==> config.mk <==
export PLATFORM = asap7
export DESIGN_NAME = btn_conditioner
export DESIGN_NICKNAME = d
export VERILOG_FILES = /design/src/rtl/watch_pkg.sv /design/src/rtl/btn_debounce.sv /design/src/rtl/btn_conditioner.sv
export SDC_FILE = /design/constraint.sdc
export NUM_CORES = 1
export LEC_CHECK = 0
export BUFFER_PORTS_ARGS = -buffer_cell BUFx4_ASAP7_75t_R
export CAP_MARGIN = 15
export CORE_AREA = 1 1 9.5 9.7
export CORNER = TC
export CTS_BUF_LIST = BUFx4_ASAP7_75t_R
export DETAILED_ROUTE_END_ITERATION = 10
export DIE_AREA = 0 0 10.5 10.7
export PLACE_DENSITY = 0.73
export RECOVER_POWER = 25
export SLEW_MARGIN = 0
export SYNTH_ARGS = -nofsm -noshare
export SYNTH_HDL_FRONTEND = slang
export SYNTH_SLANG_ARGS = --single-unit
==> constraint.sdc <==
# times in ps, capacitances in fF
create_clock -name clk -period 260 [get_ports clk]
set_clock_uncertainty 10 [all_clocks]
set_input_delay 26 -clock clk [delete_from_list [all_inputs] [get_ports clk]]
set_output_delay 26 -clock clk [all_outputs]
set_load 0.5 [all_outputs]
==> src/rtl/watch_pkg.sv <==
// Shared constants for the watch button front end.
// Button indices double as the issue priority: a lower index wins arbitration.
`timescale 1ns/1ps
package watch_pkg;

  localparam int NUM_BTN = 4;

  // Priority order, highest first.
  localparam int BTN_TIME_SET = 0;
  localparam int BTN_MODE     = 1;
  localparam int BTN_INC      = 2;
  localparam int BTN_DEC      = 3;

  // Default tuning for a typical system clock.
  localparam int DEF_DEBOUNCE_CYCLES = 16;
  localparam int DEF_REPEAT_DELAY    = 64;
  localparam int DEF_REPEAT_RATE     = 16;
  localparam int DEF_MIN_GAP         = 2;
  localparam int DEF_CNT_W           = 8;

  typedef logic [NUM_BTN-1:0] btn_vec_t;

  // One-hot grant of the lowest-index (highest-priority) request, or zero.
  function automatic btn_vec_t pick_first(input btn_vec_t req);
    btn_vec_t g;
    g = '0;
    for (int i = NUM_BTN - 1; i >= 0; i--) begin
      if (req[i]) begin
        g    = '0;
        g[i] = 1'b1;
      end
    end
    return g;
  endfunction

endpackage

==> src/rtl/btn_debounce.sv <==
// One button channel: two-flop synchronizer, stability counter and
// debounced level. 'rise' is high in the cycle whose closing edge raises the
// debounced level, so the issue stage can latch the event on that same edge.
`timescale 1ns/1ps
module btn_debounce #(
  parameter int DEBOUNCE_CYCLES = 16,
  parameter int CNT_W           = 8
) (
  input  logic clk,
  input  logic reset,
  input  logic raw,
  output logic level,
  output logic rise
);

  localparam logic [CNT_W-1:0] CNT_LAST = CNT_W'(DEBOUNCE_CYCLES - 1);

  logic [1:0]       sync_reg;
  logic [CNT_W-1:0] cnt_reg, cnt_next;
  logic             level_reg, level_next;
  logic             mismatch;
  logic             accept;

  // Mismatch run length decides when the synchronized value is trusted.
  always_comb begin
    mismatch   = sync_reg[1] ^ level_reg;
    accept     = mismatch && (cnt_reg == CNT_LAST);
    cnt_next   = '0;
    level_next = level_reg;
    if (accept) begin
      level_next = ~level_reg;
    end else if (mismatch) begin
      cnt_next = cnt_reg + 1'b1;
    end
  end

  // Synchronizer, counter and debounced level registers.
  always_ff @(posedge clk) begin
    if (!reset) begin
      sync_reg  <= '0;
      cnt_reg   <= '0;
      level_reg <= 1'b0;
    end else begin
      sync_reg  <= {sync_reg[0], raw};
      cnt_reg   <= cnt_next;
      level_reg <= level_next;
    end
  end

  assign level = level_reg;
  assign rise  = accept & ~level_reg;

endmodule

==> src/rtl/btn_conditioner.sv <==
// Raw push-buttons to single-cycle state-machine events.
// Each button is debounced, every accepted press becomes a pending event, and
// events are issued one at a time by fixed priority with an idle gap between
// them. Define BTN_AUTOREPEAT_EN to build auto-repeat for increment/decrement
// while repeat_en is high; without it repeat_en is ignored.
`timescale 1ns/1ps
module btn_conditioner
  import watch_pkg::*;
#(
  parameter int DEBOUNCE_CYCLES = DEF_DEBOUNCE_CYCLES,
  parameter int REPEAT_DELAY    = DEF_REPEAT_DELAY,
  parameter int REPEAT_RATE     = DEF_REPEAT_RATE,
  parameter int MIN_GAP         = DEF_MIN_GAP,
  parameter int CNT_W           = DEF_CNT_W
) (
  input  logic clk,
  input  logic reset,
  input  logic btn_mode_raw,
  input  logic btn_time_set_raw,
  input  logic btn_increment_raw,
  input  logic btn_decrement_raw,
  input  logic repeat_en,
  output logic btn_mode,
  output logic btn_time_set,
  output logic btn_increment,
  output logic btn_decrement,
  output logic busy
);

  // The gap counter covers the pulse cycle plus MIN_GAP idle cycles; the next
  // pulse may land in the cycle where it has just reached zero.
  localparam logic [CNT_W-1:0] GAP_LOAD = CNT_W'(MIN_GAP + 1);
  localparam logic [CNT_W-1:0] GAP_ONE  = CNT_W'(1);

  btn_vec_t         raw_vec;
  btn_vec_t         level_vec;
  btn_vec_t         rise_vec;
  btn_vec_t         rpt_set_vec;
  btn_vec_t         pending_reg, pending_next;
  btn_vec_t         grant;
  btn_vec_t         out_reg;
  logic [CNT_W-1:0] gap_cnt_reg, gap_cnt_next;
  logic             issue_ok;

  assign raw_vec[BTN_TIME_SET] = btn_time_set_raw;
  assign raw_vec[BTN_MODE]     = btn_mode_raw;
  assign raw_vec[BTN_INC]      = btn_increment_raw;
  assign raw_vec[BTN_DEC]      = btn_decrement_raw;

  generate
    for (genvar gi = 0; gi < NUM_BTN; gi++) begin : g_btn
      btn_debounce #(
        .DEBOUNCE_CYCLES (DEBOUNCE_CYCLES),
        .CNT_W           (CNT_W)
      ) u_debounce (
        .clk   (clk),
        .reset (reset),
        .raw   (raw_vec[gi]),
        .level (level_vec[gi]),
        .rise  (rise_vec[gi])
      );
    end
  endgenerate

`ifdef BTN_AUTOREPEAT_EN
  logic [CNT_W-1:0] rpt_cnt_reg, rpt_cnt_next;
  logic             rpt_armed_reg, rpt_armed_next;
  logic             rpt_active;
  logic             rpt_fire;

  localparam logic [CNT_W-1:0] DELAY_LAST = CNT_W'(REPEAT_DELAY - 1);
  localparam logic [CNT_W-1:0] RATE_LAST  = CNT_W'(REPEAT_RATE - 1);

  // Repeat only when exactly one of inc/dec is held; anything else restarts.
  assign rpt_active = repeat_en & (level_vec[BTN_INC] ^ level_vec[BTN_DEC]);

  // Initial delay, then a fixed rate, measured from the debounced acceptance.
  always_comb begin
    rpt_cnt_next   = '0;
    rpt_armed_next = 1'b0;
    rpt_fire       = 1'b0;
    if (rpt_active) begin
      if (!rpt_armed_reg && (rpt_cnt_reg == DELAY_LAST)) begin
        rpt_fire       = 1'b1;
        rpt_armed_next = 1'b1;
      end else if (rpt_armed_reg && (rpt_cnt_reg == RATE_LAST)) begin
        rpt_fire       = 1'b1;
        rpt_armed_next = 1'b1;
      end else begin
        rpt_cnt_next   = rpt_cnt_reg + 1'b1;
        rpt_armed_next = rpt_armed_reg;
      end
    end
  end

  // Repeat counter state.
  always_ff @(posedge clk) begin
    if (!reset) begin
      rpt_cnt_reg   <= '0;
      rpt_armed_reg <= 1'b0;
    end else begin
      rpt_cnt_reg   <= rpt_cnt_next;
      rpt_armed_reg <= rpt_armed_next;
    end
  end

  // A repeat tick re-requests whichever of inc/dec is the one being held.
  always_comb begin
    rpt_set_vec          = '0;
    rpt_set_vec[BTN_INC] = rpt_fire & level_vec[BTN_INC];
    rpt_set_vec[BTN_DEC] = rpt_fire & level_vec[BTN_DEC];
  end

  wire unused_levels = level_vec[BTN_TIME_SET] ^ level_vec[BTN_MODE];
`else
  assign rpt_set_vec = '0;

  wire unused_rpt = repeat_en ^ (^level_vec)
                    ^ (^CNT_W'(REPEAT_DELAY)) ^ (^CNT_W'(REPEAT_RATE));
`endif

  assign issue_ok = (gap_cnt_reg <= GAP_ONE);

  // Arbitration: highest-priority pending event, only outside the gap window.
  always_comb begin
    grant = '0;
    if (issue_ok) begin
      grant = pick_first(pending_reg);
    end
  end

  // New presses and repeat ticks merge into one-deep pending flags.
  always_comb begin
    pending_next = (pending_reg & ~grant) | rise_vec | rpt_set_vec;
  end

  // Gap counter reloads on every issue and drains to zero.
  always_comb begin
    gap_cnt_next = gap_cnt_reg;
    if (|grant) begin
      gap_cnt_next = GAP_LOAD;
    end else if (gap_cnt_reg != '0) begin
      gap_cnt_next = gap_cnt_reg - 1'b1;
    end
  end

  // Pending flags, gap counter and registered event pulses.
  always_ff @(posedge clk) begin
    if (!reset) begin
      pending_reg <= '0;
      gap_cnt_reg <= '0;
      out_reg     <= '0;
    end else begin
      pending_reg <= pending_next;
      gap_cnt_reg <= gap_cnt_next;
      out_reg     <= grant;
    end
  end

  assign btn_time_set  = out_reg[BTN_TIME_SET];
  assign btn_mode      = out_reg[BTN_MODE];
  assign btn_increment = out_reg[BTN_INC];
  assign btn_decrement = out_reg[BTN_DEC];
  assign busy          = (|pending_reg) | (gap_cnt_reg != '0);

endmodule

==> results.yml, run 1 <==
outcome:
  status: "finished with violations"
  violations: "setup timing"
finish:
  largest_reg_flops: 32
  seq_area_um2: 17.5
  multi_input_area_um2: 18.7
  final_cell_mix: "DFFHQNx1, AND3x1, INVx1"
  drive_gt1_share_pct: 32.5
  stdcell_count: 373
  antennaDiodeCount: 0
  area_delta_synth_final_pct: 14.1
  fin_nets: 314
  final_common_cell: "DFFHQNx1"
  final_core_util_pct: 61.6
  nFillCells: 367
clock_network:
  clk_pin_slew_ps: 20
  cts_tree: "built"
  cts.sinks: 60
  clk_latency_ps: 60
  cts_buffers: 9
  htree_levels: 3
  clock_path_buffers: 2
  clock-root-buffer: "BUFx4"
grt:
  grt_pass1_wl_um: 943
  grt_max_degree: 35
  grt-ovfl-total: 0
  grt_pass1_vias: 2292
  grt_use_total_pct: 6.50
routing:
  wl_per_cell_um: 1.48
  m2_length_um: 246
  postRouteAntennaNets: 0
  avgViaCountPerCell: 6.64
  drcViolationCount: 0
  wirelength_um: 551
  drt_iter0_markers: 67
  dr.pass1.iters: 3
  dr_wl_m4_um: 26
  dr_wl_m3_um: 260
  vias: 2475
sta:
  fmax_mhz: 3680
  drv_slew: 0
  worst_slew_pin_slew_ps: 109
  slew_headroom_pct: 65.9
  rsz0062_at_grt: "yes"
  period_needed_ps: 272
  fin_tns_setup_ps: -11.6
  min_period_over_period_pct: 104
  setup_viol: 1
  hold_violations: 0
  fin_ws_ps: -11.6
job:
  maxCapViolations: 0
floorplanning:
  start_util_pct: 54.0
  design.core.area_um2: 70.5
  die_x_um: 10.5
  die_h_um: 10.7
  num_rows: 31
  ios: 12
  die_area_um2: 112
place:
  port_buffers: 10
  dpl.hpwl_um: 374
  dp_slack_ps: 29.9
  place_inst: 344
  place_congestion: 0.529
pwr:
  leakage_nw: 39.4
  ir_worst_vdd_mv: 6.35
  p_per_area_nw_per_um2: 16000
  total_power_uw: 696
setup_path:
  path_max_fanout: 5
  r2r_slack_ps: 30
  worstPathCellList: "AND4x1 -> INVx1 -> OR3x1 -> BUFx4f"
  cpMaxStageDelayCell: "DFFHQNx1"
  cpPeakStageDelay_ps: 67
  required_ps: 224
  end_kind: "primary output"
  crit_arrival_ps: 236
  worst_setup_path_start_kind: "flop"
  criticalPathCategory: "reg2out"
logic_synthesis:
  yosysSeqAreaShare_pct: 46.0
  ys_ff_latch: 60
  synth_fp_nets: 277
  ys_types: 30
  syn_area_um2: 38.1
  ys_dominant_reg_cell: "DFFHQNx1"
  ys_async_sr_fraction_pct: 0
  synth_area_per_cell_um2: 0.141
  yosysWarnings: 1
  syn_inst: 270
min_path:
  min_path_type: "in2reg"
area by class of cell:
cell class	count	share of cell area, %
clock inverter	4	0.537
multi-input combinational	178	43.1
timing repair buffer	35	6.98
tap	62	4.16
clock buffer	11	2.59
sequential	60	40.3
inverter	23	2.32
synth_stat cells (2+ instances only):
cell type	count	area [um^2]
OR5x1	4	0.467
AND3x1	26	2.27
AO21x1	3	0.262
OR2x2	3	0.262
BUFx2	5	0.365
NOR2x1	6	0.525
NAND3x1	2	0.321
OA21x2	3	0.306
OA211x2	7	0.816
OR4x1	10	1.02
AOI21x1	2	0.233
NAND2x1	20	1.75
OAI21x1	13	1.52
OR3x1	17	1.49
AND5x1	4	0.467
BUFx6f	2	0.292
XOR2x2	13	2.08
INVx1	23	1.01
AO33x2	3	0.437
AND4x1	17	1.74
NOR3x1	4	0.642
AND2x2	16	1.40
DFFHQNx1	60	17.5
logic make-up after synthesis:
logic type                synth area share [%]
buffers and inverters                     4.90
AOI/OAI and AO/OA                         10.1
DFF                                       46.0
and+or+nand+nor                           33.1
xor gates and xnor gates                  5.90
final timing paths:
path,cells after the start,start,endpoint
worst max-delay path,4,pending_reg[0],busy
worst min-delay path,2,reset,gap_cnt_reg[3]
worst max register to register,5,gap_cnt_reg[4],gap_cnt_reg[6]
worst min register to register,1,g_btn[2].u_debounce.sync_reg[0],g_btn[2].u_debounce.sync_reg[1]
power breakdown:
part	switching (mW)	internal, mW	total (mW)
clock	0.0937	0.0792	0.173
sequential	0.0107	0.295	0.306
combinational	0.0991	0.118	0.217
through the flow:
step                hold slack (ps)  instance area (um^2)
detailed placement             35.9                  41.0
global route                   11.5                  43.4
CTS                            3.17                  43.1
finish                         13.8                  43.4
floorplan                      22.0                  38.1
global placement               35.4                  41.0
per-layer routing:
| layer | global-route usage, % | vias up | share of wire, % |
|---|---|---|---|
| M1 | - | 1036 | - |
| M2 | 15.0 | 1348 | 45 |
| M3 | 11.9 | 75 | 47 |
| M4 | 1.91 | 16 | 4.7 |
| M5 | 3.17 | 0 | 3.3 |
| M6 | 0 | 0 | 0 |
| M7 | 0 | - | 0 |
repair_timing:
action,4_1_cts,5_1_grt
gates resized for setup,3,0
setup buffers,2,4
pin swaps,3,2
endpoints found under the setup margin,1,1
hold buffers,8,0
endpoints found under the hold margin,4,0
worst max-delay path: cells and delay by family (launching register included):
family / cells / cell delay, ps
AND/OR/NAND/NOR: 2 / 76
flip-flops: 1 / 67
buffers and inverters: 2 / 31
No activity file was read; power rests on OpenSTA's default activity.
==> inputs of run 2 (changes only) <==
--- a/config.mk
+++ b/config.mk
@@ -9,3 +9,3 @@
 export CAP_MARGIN = 15
-export CORE_AREA = 1 1 9.5 9.7
+export CORE_AREA = 1 1 9.4 9.6
 export CORNER = TC
@@ -13,3 +13,3 @@
 export DETAILED_ROUTE_END_ITERATION = 10
-export DIE_AREA = 0 0 10.5 10.7
+export DIE_AREA = 0 0 10.4 10.6
 export PLACE_DENSITY = 0.73
@@ -19,2 +19,4 @@
 export SYNTH_HDL_FRONTEND = slang
+export SYNTH_HIERARCHICAL = 1
+export SYNTH_MINIMUM_KEEP_SIZE = 0
 export SYNTH_SLANG_ARGS = --single-unit
--- a/constraint.sdc
+++ b/constraint.sdc
@@ -5,2 +5,2 @@
 set_output_delay 26 -clock clk [all_outputs]
-set_load 0.5 [all_outputs]
+set_load 1 [all_outputs]
==> results.yml, run 2 <==
logic_synthesis:
  synth_xor_xnor_area_share_pct: 5.17
  syn_area_um2: 37.2
  synthSimpleGateAreaFrac_pct: 30.9
  synth_top_area_cell: "DFFHQNx1"
  yosysMostFrequentCell: "DFFHQNx1"
  synth_top_area_share_pct: 47.0
  syn_inst: 260
  synth_compound_area_share_pct: 13.5
  synthAdderAreaFrac_pct: 0
  synth_area_leaders: "DFFHQNx1, AND3x1, AND2x2, XOR2x2, OAI21x1"
  ys_dominant_reg_cell: "DFFHQNx1"
  netlist_top_cells_count: "DFFHQNx1, AND3x1, INVx1, AND2x2"
  yosysWarnings: 36
  ys_async_sr_fraction_pct: 0
  yosysSeqAreaShare_pct: 47.0
  synth_comb_area_leader: "simple AND/OR/NAND/NOR gates"
  synth_area_per_cell_um2: 0.143
  ys_types: 27
  ys_ff_latch: 60
  synth_fp_nets: 267
job:
  maxCapViolations: 0
routing:
  drcViolationCount: 0
  vias: 2348
  postRouteAntennaNets: 0
  m2_length_um: 218
  dr_wl_m3_um: 257
  avgViaCountPerCell: 6.42
  dr.pass1.iters: 2
  drt_iter0_markers: 44
  wl_per_cell_um: 1.41
  dr_wl_m4_um: 25
  wirelength_um: 517
floorplanning:
  die_h_um: 10.6
  design.core.area_um2: 70.1
  start_util_pct: 53.1
  die_area_um2: 110
  num_rows: 31
  die_x_um: 10.4
  ios: 12
setup_path:
  worst_r2r_endpoint: "gap_cnt_reg[1]"
  r2r-start: "gap_cnt_reg[3]"
  crit_arrival_ps: 223
  crit_path_end: "busy"
  r2r_cells: 5
  r2r_slack_ps: 35
  startpoint: "pending_reg[3]"
  end_kind: "primary output"
  required_ps: 224
  path_max_fanout: 3
  worst_setup_path_start_kind: "flop"
  criticalPathCategory: "reg2out"
finish:
  largest_reg_flops: 32
  nFillCells: 369
  multi_input_area_um2: 18.6
  antennaDiodeCount: 0
  fin_area_um2: 43.1
  area_delta_synth_final_pct: 15.7
  final_cell_mix: "DFFHQNx1, AND3x1, INVx1"
  fin_nets: 306
  drive_gt1_share_pct: 40.8
  final_common_cell: "DFFHQNx1"
  seq_area_um2: 17.5
  stdcell_count: 366
sta:
  rsz0062_at_grt: "yes"
  hold_violations: 0
  fmax_mhz: 3850
  worst_slew_pin_slew_ps: 138
  fin_tns_setup_ps: 0
  slew_headroom_pct: 57.0
  hold_ws_ps: 13.6
  min_period_over_period_pct: 99.8
  period_needed_ps: 259
  drv_slew: 0
  setup_viol: 0
clock_network:
  cts.sinks: 60
  clk_pin_slew_ps: 22
  clock_path_buffers: 2
  clk_latency_ps: 60
  clock-root-buffer: "BUFx4"
  htree_levels: 3
  cts_tree: "built"
  cts_buffers: 9
pwr:
  p_clk_share_pct: 27.3
  p_int_uw: 453
  pwr-share-seq_pct: 47.1
  swShare_pct: 29.7
  p_per_area_nw_per_um2: 14900
  comb_power_share_pct: 25.6
  leakage_nw: 40.1
  ir_worst_vdd_mv: 5.13
  switching_power_uw: 191
place:
  place_congestion: 0.516
  place_inst: 333
  dpl_cell_area_um2: 40.2
  dpl.hpwl_um: 339
  port_buffers: 10
grt:
  grt-ovfl-total: 0
  grt_max_degree: 40
  grt_use_total_pct: 6.30
  grt_pass1_vias: 2227
  grt_pass1_wl_um: 908
min_path:
  whs_path_depth: 4
  min_path_type: "in2reg"
outcome:
  status: "finished clean"
[run 2: cell count changes in the layout (fill, tap and decap cells not counted), sizes merged, moves of 4 or more]
cell	before	now
BUF	46	39
AND4	17	9
AND2	16	24
INV	27	33
NAND2	20	14
NOR3	4	8
OR3	17	9
OA21	3	14
[run 2: repair_timing]
action | 4_1_cts | 5_1_grt
setup buffers | 7 | 2
endpoints found under the hold margin | 4 | 0
resized for setup | 3 | 1
hold buffers | 8 | 0
setup endpoints to repair | 1 | 1
pin swaps | 3 | 0
[run 2: how the worst min path moves through the flow]
stage,from,end,slack [ps]
2_1_floorplan,reset,g_btn[0].u_debounce/cnt_reg[1],18
3_3_place_gp,gap_cnt_reg[7],gap_cnt_reg[7],43
3_5_place_dp,gap_cnt_reg[7],gap_cnt_reg[7],43
4_1_cts,reset,g_btn[0].u_debounce/cnt_reg[1],6
5_1_grt,btn_increment_raw,g_btn[2].u_debounce/sync_reg[0],11
6_report,btn_increment_raw,g_btn[2].u_debounce/sync_reg[0],14
[run 2: area by class of cell]
type | instances | share of cell area (%)
timing repair buffer | 29 | 5.96
multi-input combinational | 172 | 43.2
sequential | 60 | 40.6
tap | 62 | 4.20
inverter | 27 | 2.74
clock buffer | 10 | 2.37
clock inverter | 6 | 0.880
[run 2: worst max-delay path: stages (launching register included)]
cell and delay [ps]:
DFFHQNx1 63, AND4x2 45, NAND3x2 13, OR2x2 25
BUFx6f 16
[run 2: logic make-up (layout without fill, tap and decap cells)]
family | count (synthesis) | count (layout)
and+or+nand+nor | 116 | 116
DFF | 60 | 60
AOI/OAI and AO/OA | 44 | 44
buffers and inverters | 28 | 72
xor gates and xnor gates | 12 | 12
[run 2: routing by layer]
metal / share of wire, % / global-route usage (%)
M2: 42 / 13.7
M3: 50 / 12.3
M4: 4.8 / 2.07
M5: 2.9 / 2.81
M6: 0 / 0
M7: 0 / 0
[run 2: power groups by stage]
stage | clock network (mW) | logic, mW | registers (mW)
floorplan | 0 | 0.110 | 0.319
global placement | 0 | 0.130 | 0.319
detailed placement | 0 | 0.131 | 0.319
CTS | 0.177 | 0.158 | 0.305
global route | 0.186 | 0.173 | 0.304
finish | 0.176 | 0.165 | 0.303
[run 2: metrics by stage]
step	utilization (%)	setup slack [ps]	power [mW]
final	61.5	0.584	0.644
after global routing	61.5	-5.62	0.663
after CTS	61.3	-3.85	0.640
after detailed placement	57.3	36.6	0.449
after global placement	57.3	36.0	0.448
after floorplan	-	47.9	0.428
==> inputs of run 3 (changes only) <==
ABC_AREA = 1   (was default)
CORE_AREA = 1 1 9.9 10.1   (was 1 1 9.4 9.6)
DIE_AREA = 0 0 10.9 11.1   (was 0 0 10.4 10.6)
==> results.yml, run 3 <==
clock_network:
  clock_path_buffers: 2
  clk_latency_ps: 61
  clock-root-buffer: "BUFx4"
  htree_levels: 3
  cts_tree: "built"
  cts_buffers: 9
  cts.sinks: 60
  clk_pin_slew_ps: 20
sta:
  slew_headroom_pct: 72.9
  min_period_over_period_pct: 98.1
  hold_violations: 0
  drv_slew: 0
  rsz0062_at_grt: "yes"
  hold_ws_ps: 15.4
  fin_tns_setup_ps: 0
  worst_slew_pin_slew_ps: 86.7
  fmax_mhz: 3920
  period_needed_ps: 255
  setup_viol: 0
logic_synthesis:
  synth_area_leaders: "DFFHQNx1, NOR2x1, AOI21x1, OAI21x1, XNOR2x2"
  synthAdderAreaFrac_pct: 0
  ys_dominant_reg_cell: "DFFHQNx1"
  syn_inst: 306
  synth_comb_area_leader: "simple AND/OR/NAND/NOR gates"
  synth_top_area_share_pct: 41.3
  yosysMostFrequentCell: "DFFHQNx1"
  syn_area_um2: 42.4
  netlist_top_cells_count: "DFFHQNx1, NOR2x1, INVx1, AND2x2"
  synth_compound_area_share_pct: 12.4
  synthSimpleGateAreaFrac_pct: 33.7
  synth_fp_nets: 313
  synth_xor_xnor_area_share_pct: 7.94
  yosysSeqAreaShare_pct: 41.3
  synth_top_area_cell: "DFFHQNx1"
  ys_async_sr_fraction_pct: 0
  synth_area_per_cell_um2: 0.139
  yosysWarnings: 36
  ys_types: 23
  ys_ff_latch: 60
finish:
  area_delta_synth_final_pct: 15.5
  stdcell_count: 425
  antennaDiodeCount: 0
  final_core_util_pct: 62.1
  drive_gt1_share_pct: 34.0
  final_cell_mix: "DFFHQNx1, NOR2x1, INVx1"
  nFillCells: 420
  final_common_cell: "DFFHQNx1"
  fin_nets: 361
  largest_reg_flops: 32
setup_path:
  worstPathCellList: "NAND2x2 -> NOR2x2 -> NAND3x1 -> OR3x1 -> BUFx4f"
  r2r-start: "gap_cnt_reg[5]"
  startpoint: "gap_cnt_reg[4]"
  cpMaxStageDelayCell: "DFFHQNx1"
  r2r_cells: 7
  r2r_slack_ps: 15
  end_kind: "primary output"
  path_max_fanout: 2
  crit_path_end: "busy"
  required_ps: 224
  worst_r2r_endpoint: "gap_cnt_reg[6]"
  cpPeakStageDelay_ps: 64
  crit_buf_inv: 1
  path_depth: 5
  worst_setup_path_start_kind: "flop"
  cp_top_family: "simple AND/OR/NAND/NOR gates"
  criticalPathCategory: "reg2out"
  crit_arrival_ps: 219
pwr:
  p_per_area_nw_per_um2: 13600
  p_int_uw: 450
  p_clk_share_pct: 26.3
  ir_worst_vdd_mv: 4.02
  switching_power_uw: 216
  pwr-share-seq_pct: 45.7
  swShare_pct: 32.4
  leakage_nw: 42.2
  comb_power_share_pct: 28.1
  total_power_uw: 665
grt:
  grt_pass1_vias: 2386
  grt-ovfl-total: 0
  grt_pass1_wl_um: 950
  grt_use_total_pct: 5.89
  grt_max_degree: 16
floorplanning:
  start_util_pct: 53.8
  die_x_um: 10.9
  die_area_um2: 121
  design.core.area_um2: 78.9
  num_rows: 33
  die_h_um: 11.1
  ios: 12
outcome:
  status: "finished clean"
routing:
  avgViaCountPerCell: 5.68
  postRouteAntennaNets: 0
  wl_per_cell_um: 1.24
  wirelength_um: 525
  drt_iter0_markers: 21
  dr.pass1.iters: 3
  drcViolationCount: 0
  vias: 2413
min_path:
  hold_path_startpoint: "btn_decrement_raw"
  min_path_type: "in2reg"
place:
  place_congestion: 0.517
  dpl.hpwl_um: 369
  place_inst: 383
  port_buffers: 10
job:
  maxCapViolations: 0
-- run 3: worst register-to-register path: stages (launching register included) --
cell      delay, ps
DFFHQNx1         63
NAND2x2          23
NOR2x2           16
BUFx3            19
BUFx2            23
NAND2x2          23
OAI21x1          35
AOI21x1          22
-- run 3: logic make-up (layout without fill, tap and decap cells) --
group                  Yosys count  in the layout
buffers and inverters           42             95
flip-flops                      60             60
AND/OR/NAND/NOR                137            137
XOR/XNOR                        21             21
AO/OA/AOI/OAI                   46             46
-- run 3: final cells by class --
class / count / area [um^2] / area share, %
multi-input combinational: 204 / 23.1 / 47.0
tap: 66 / 1.92 / 3.93
clock buffer: 10 / 1.02 / 2.08
clock inverter: 6 / 0.379 / 0.774
sequential: 60 / 17.5 / 35.7
inverter: 40 / 1.78 / 3.63
timing repair buffer: 39 / 3.35 / 6.84
-- run 3: timing repair --
item	CTS	global route
hold buffers	12	0
endpoints found under the hold margin	8	0
pin swaps	6	5
setup buffers	12	2
gates resized for setup	3	1
setup endpoints to repair	1	1
-- run 3: worst min-delay path by stage --
stage / endpoint / slack, ps / depth (start not counted)
after detailed placement: g_btn[2].u_debounce/sync_reg[1] / 40 / 1
after floorplan: g_btn[0].u_debounce/sync_reg[0] / 22 / 1
after CTS: out_reg[1] / 11 / 3
final: g_btn[3].u_debounce/sync_reg[0] / 15 / 4
after global placement: g_btn[2].u_debounce/sync_reg[1] / 39 / 1
after global routing: g_btn[3].u_debounce/sync_reg[0] / 13 / 4
-- run 3: power by group through the flow --
stage	sequential [mW]	combinational, mW	clock, mW
after detailed placement	0.318	0.153	0
final	0.304	0.187	0.175
after global routing	0.304	0.196	0.188
after global placement	0.318	0.152	0
after floorplan	0.316	0.134	0
after CTS	0.304	0.182	0.178
-- run 3: layer usage --
layer	vias to the layer above	GRT usage [%]	routed length, um
M7	-	0	0
M6	0	0	0
M5	0	2.43	14
M1	1057	-	-
M2	1301	13.3	233
M3	42	11.3	258
M4	13	1.77	19
-- run 3: metrics by stage --
step           cell area, um^2  setup WS (ps)
5_1_grt                   49.0          -4.18
2_1_floorplan             42.4           42.1
6_report                  49.0           4.93
3_3_place_gp              45.4           31.0
4_1_cts                   48.8          0.110
3_5_place_dp              45.4           29.8
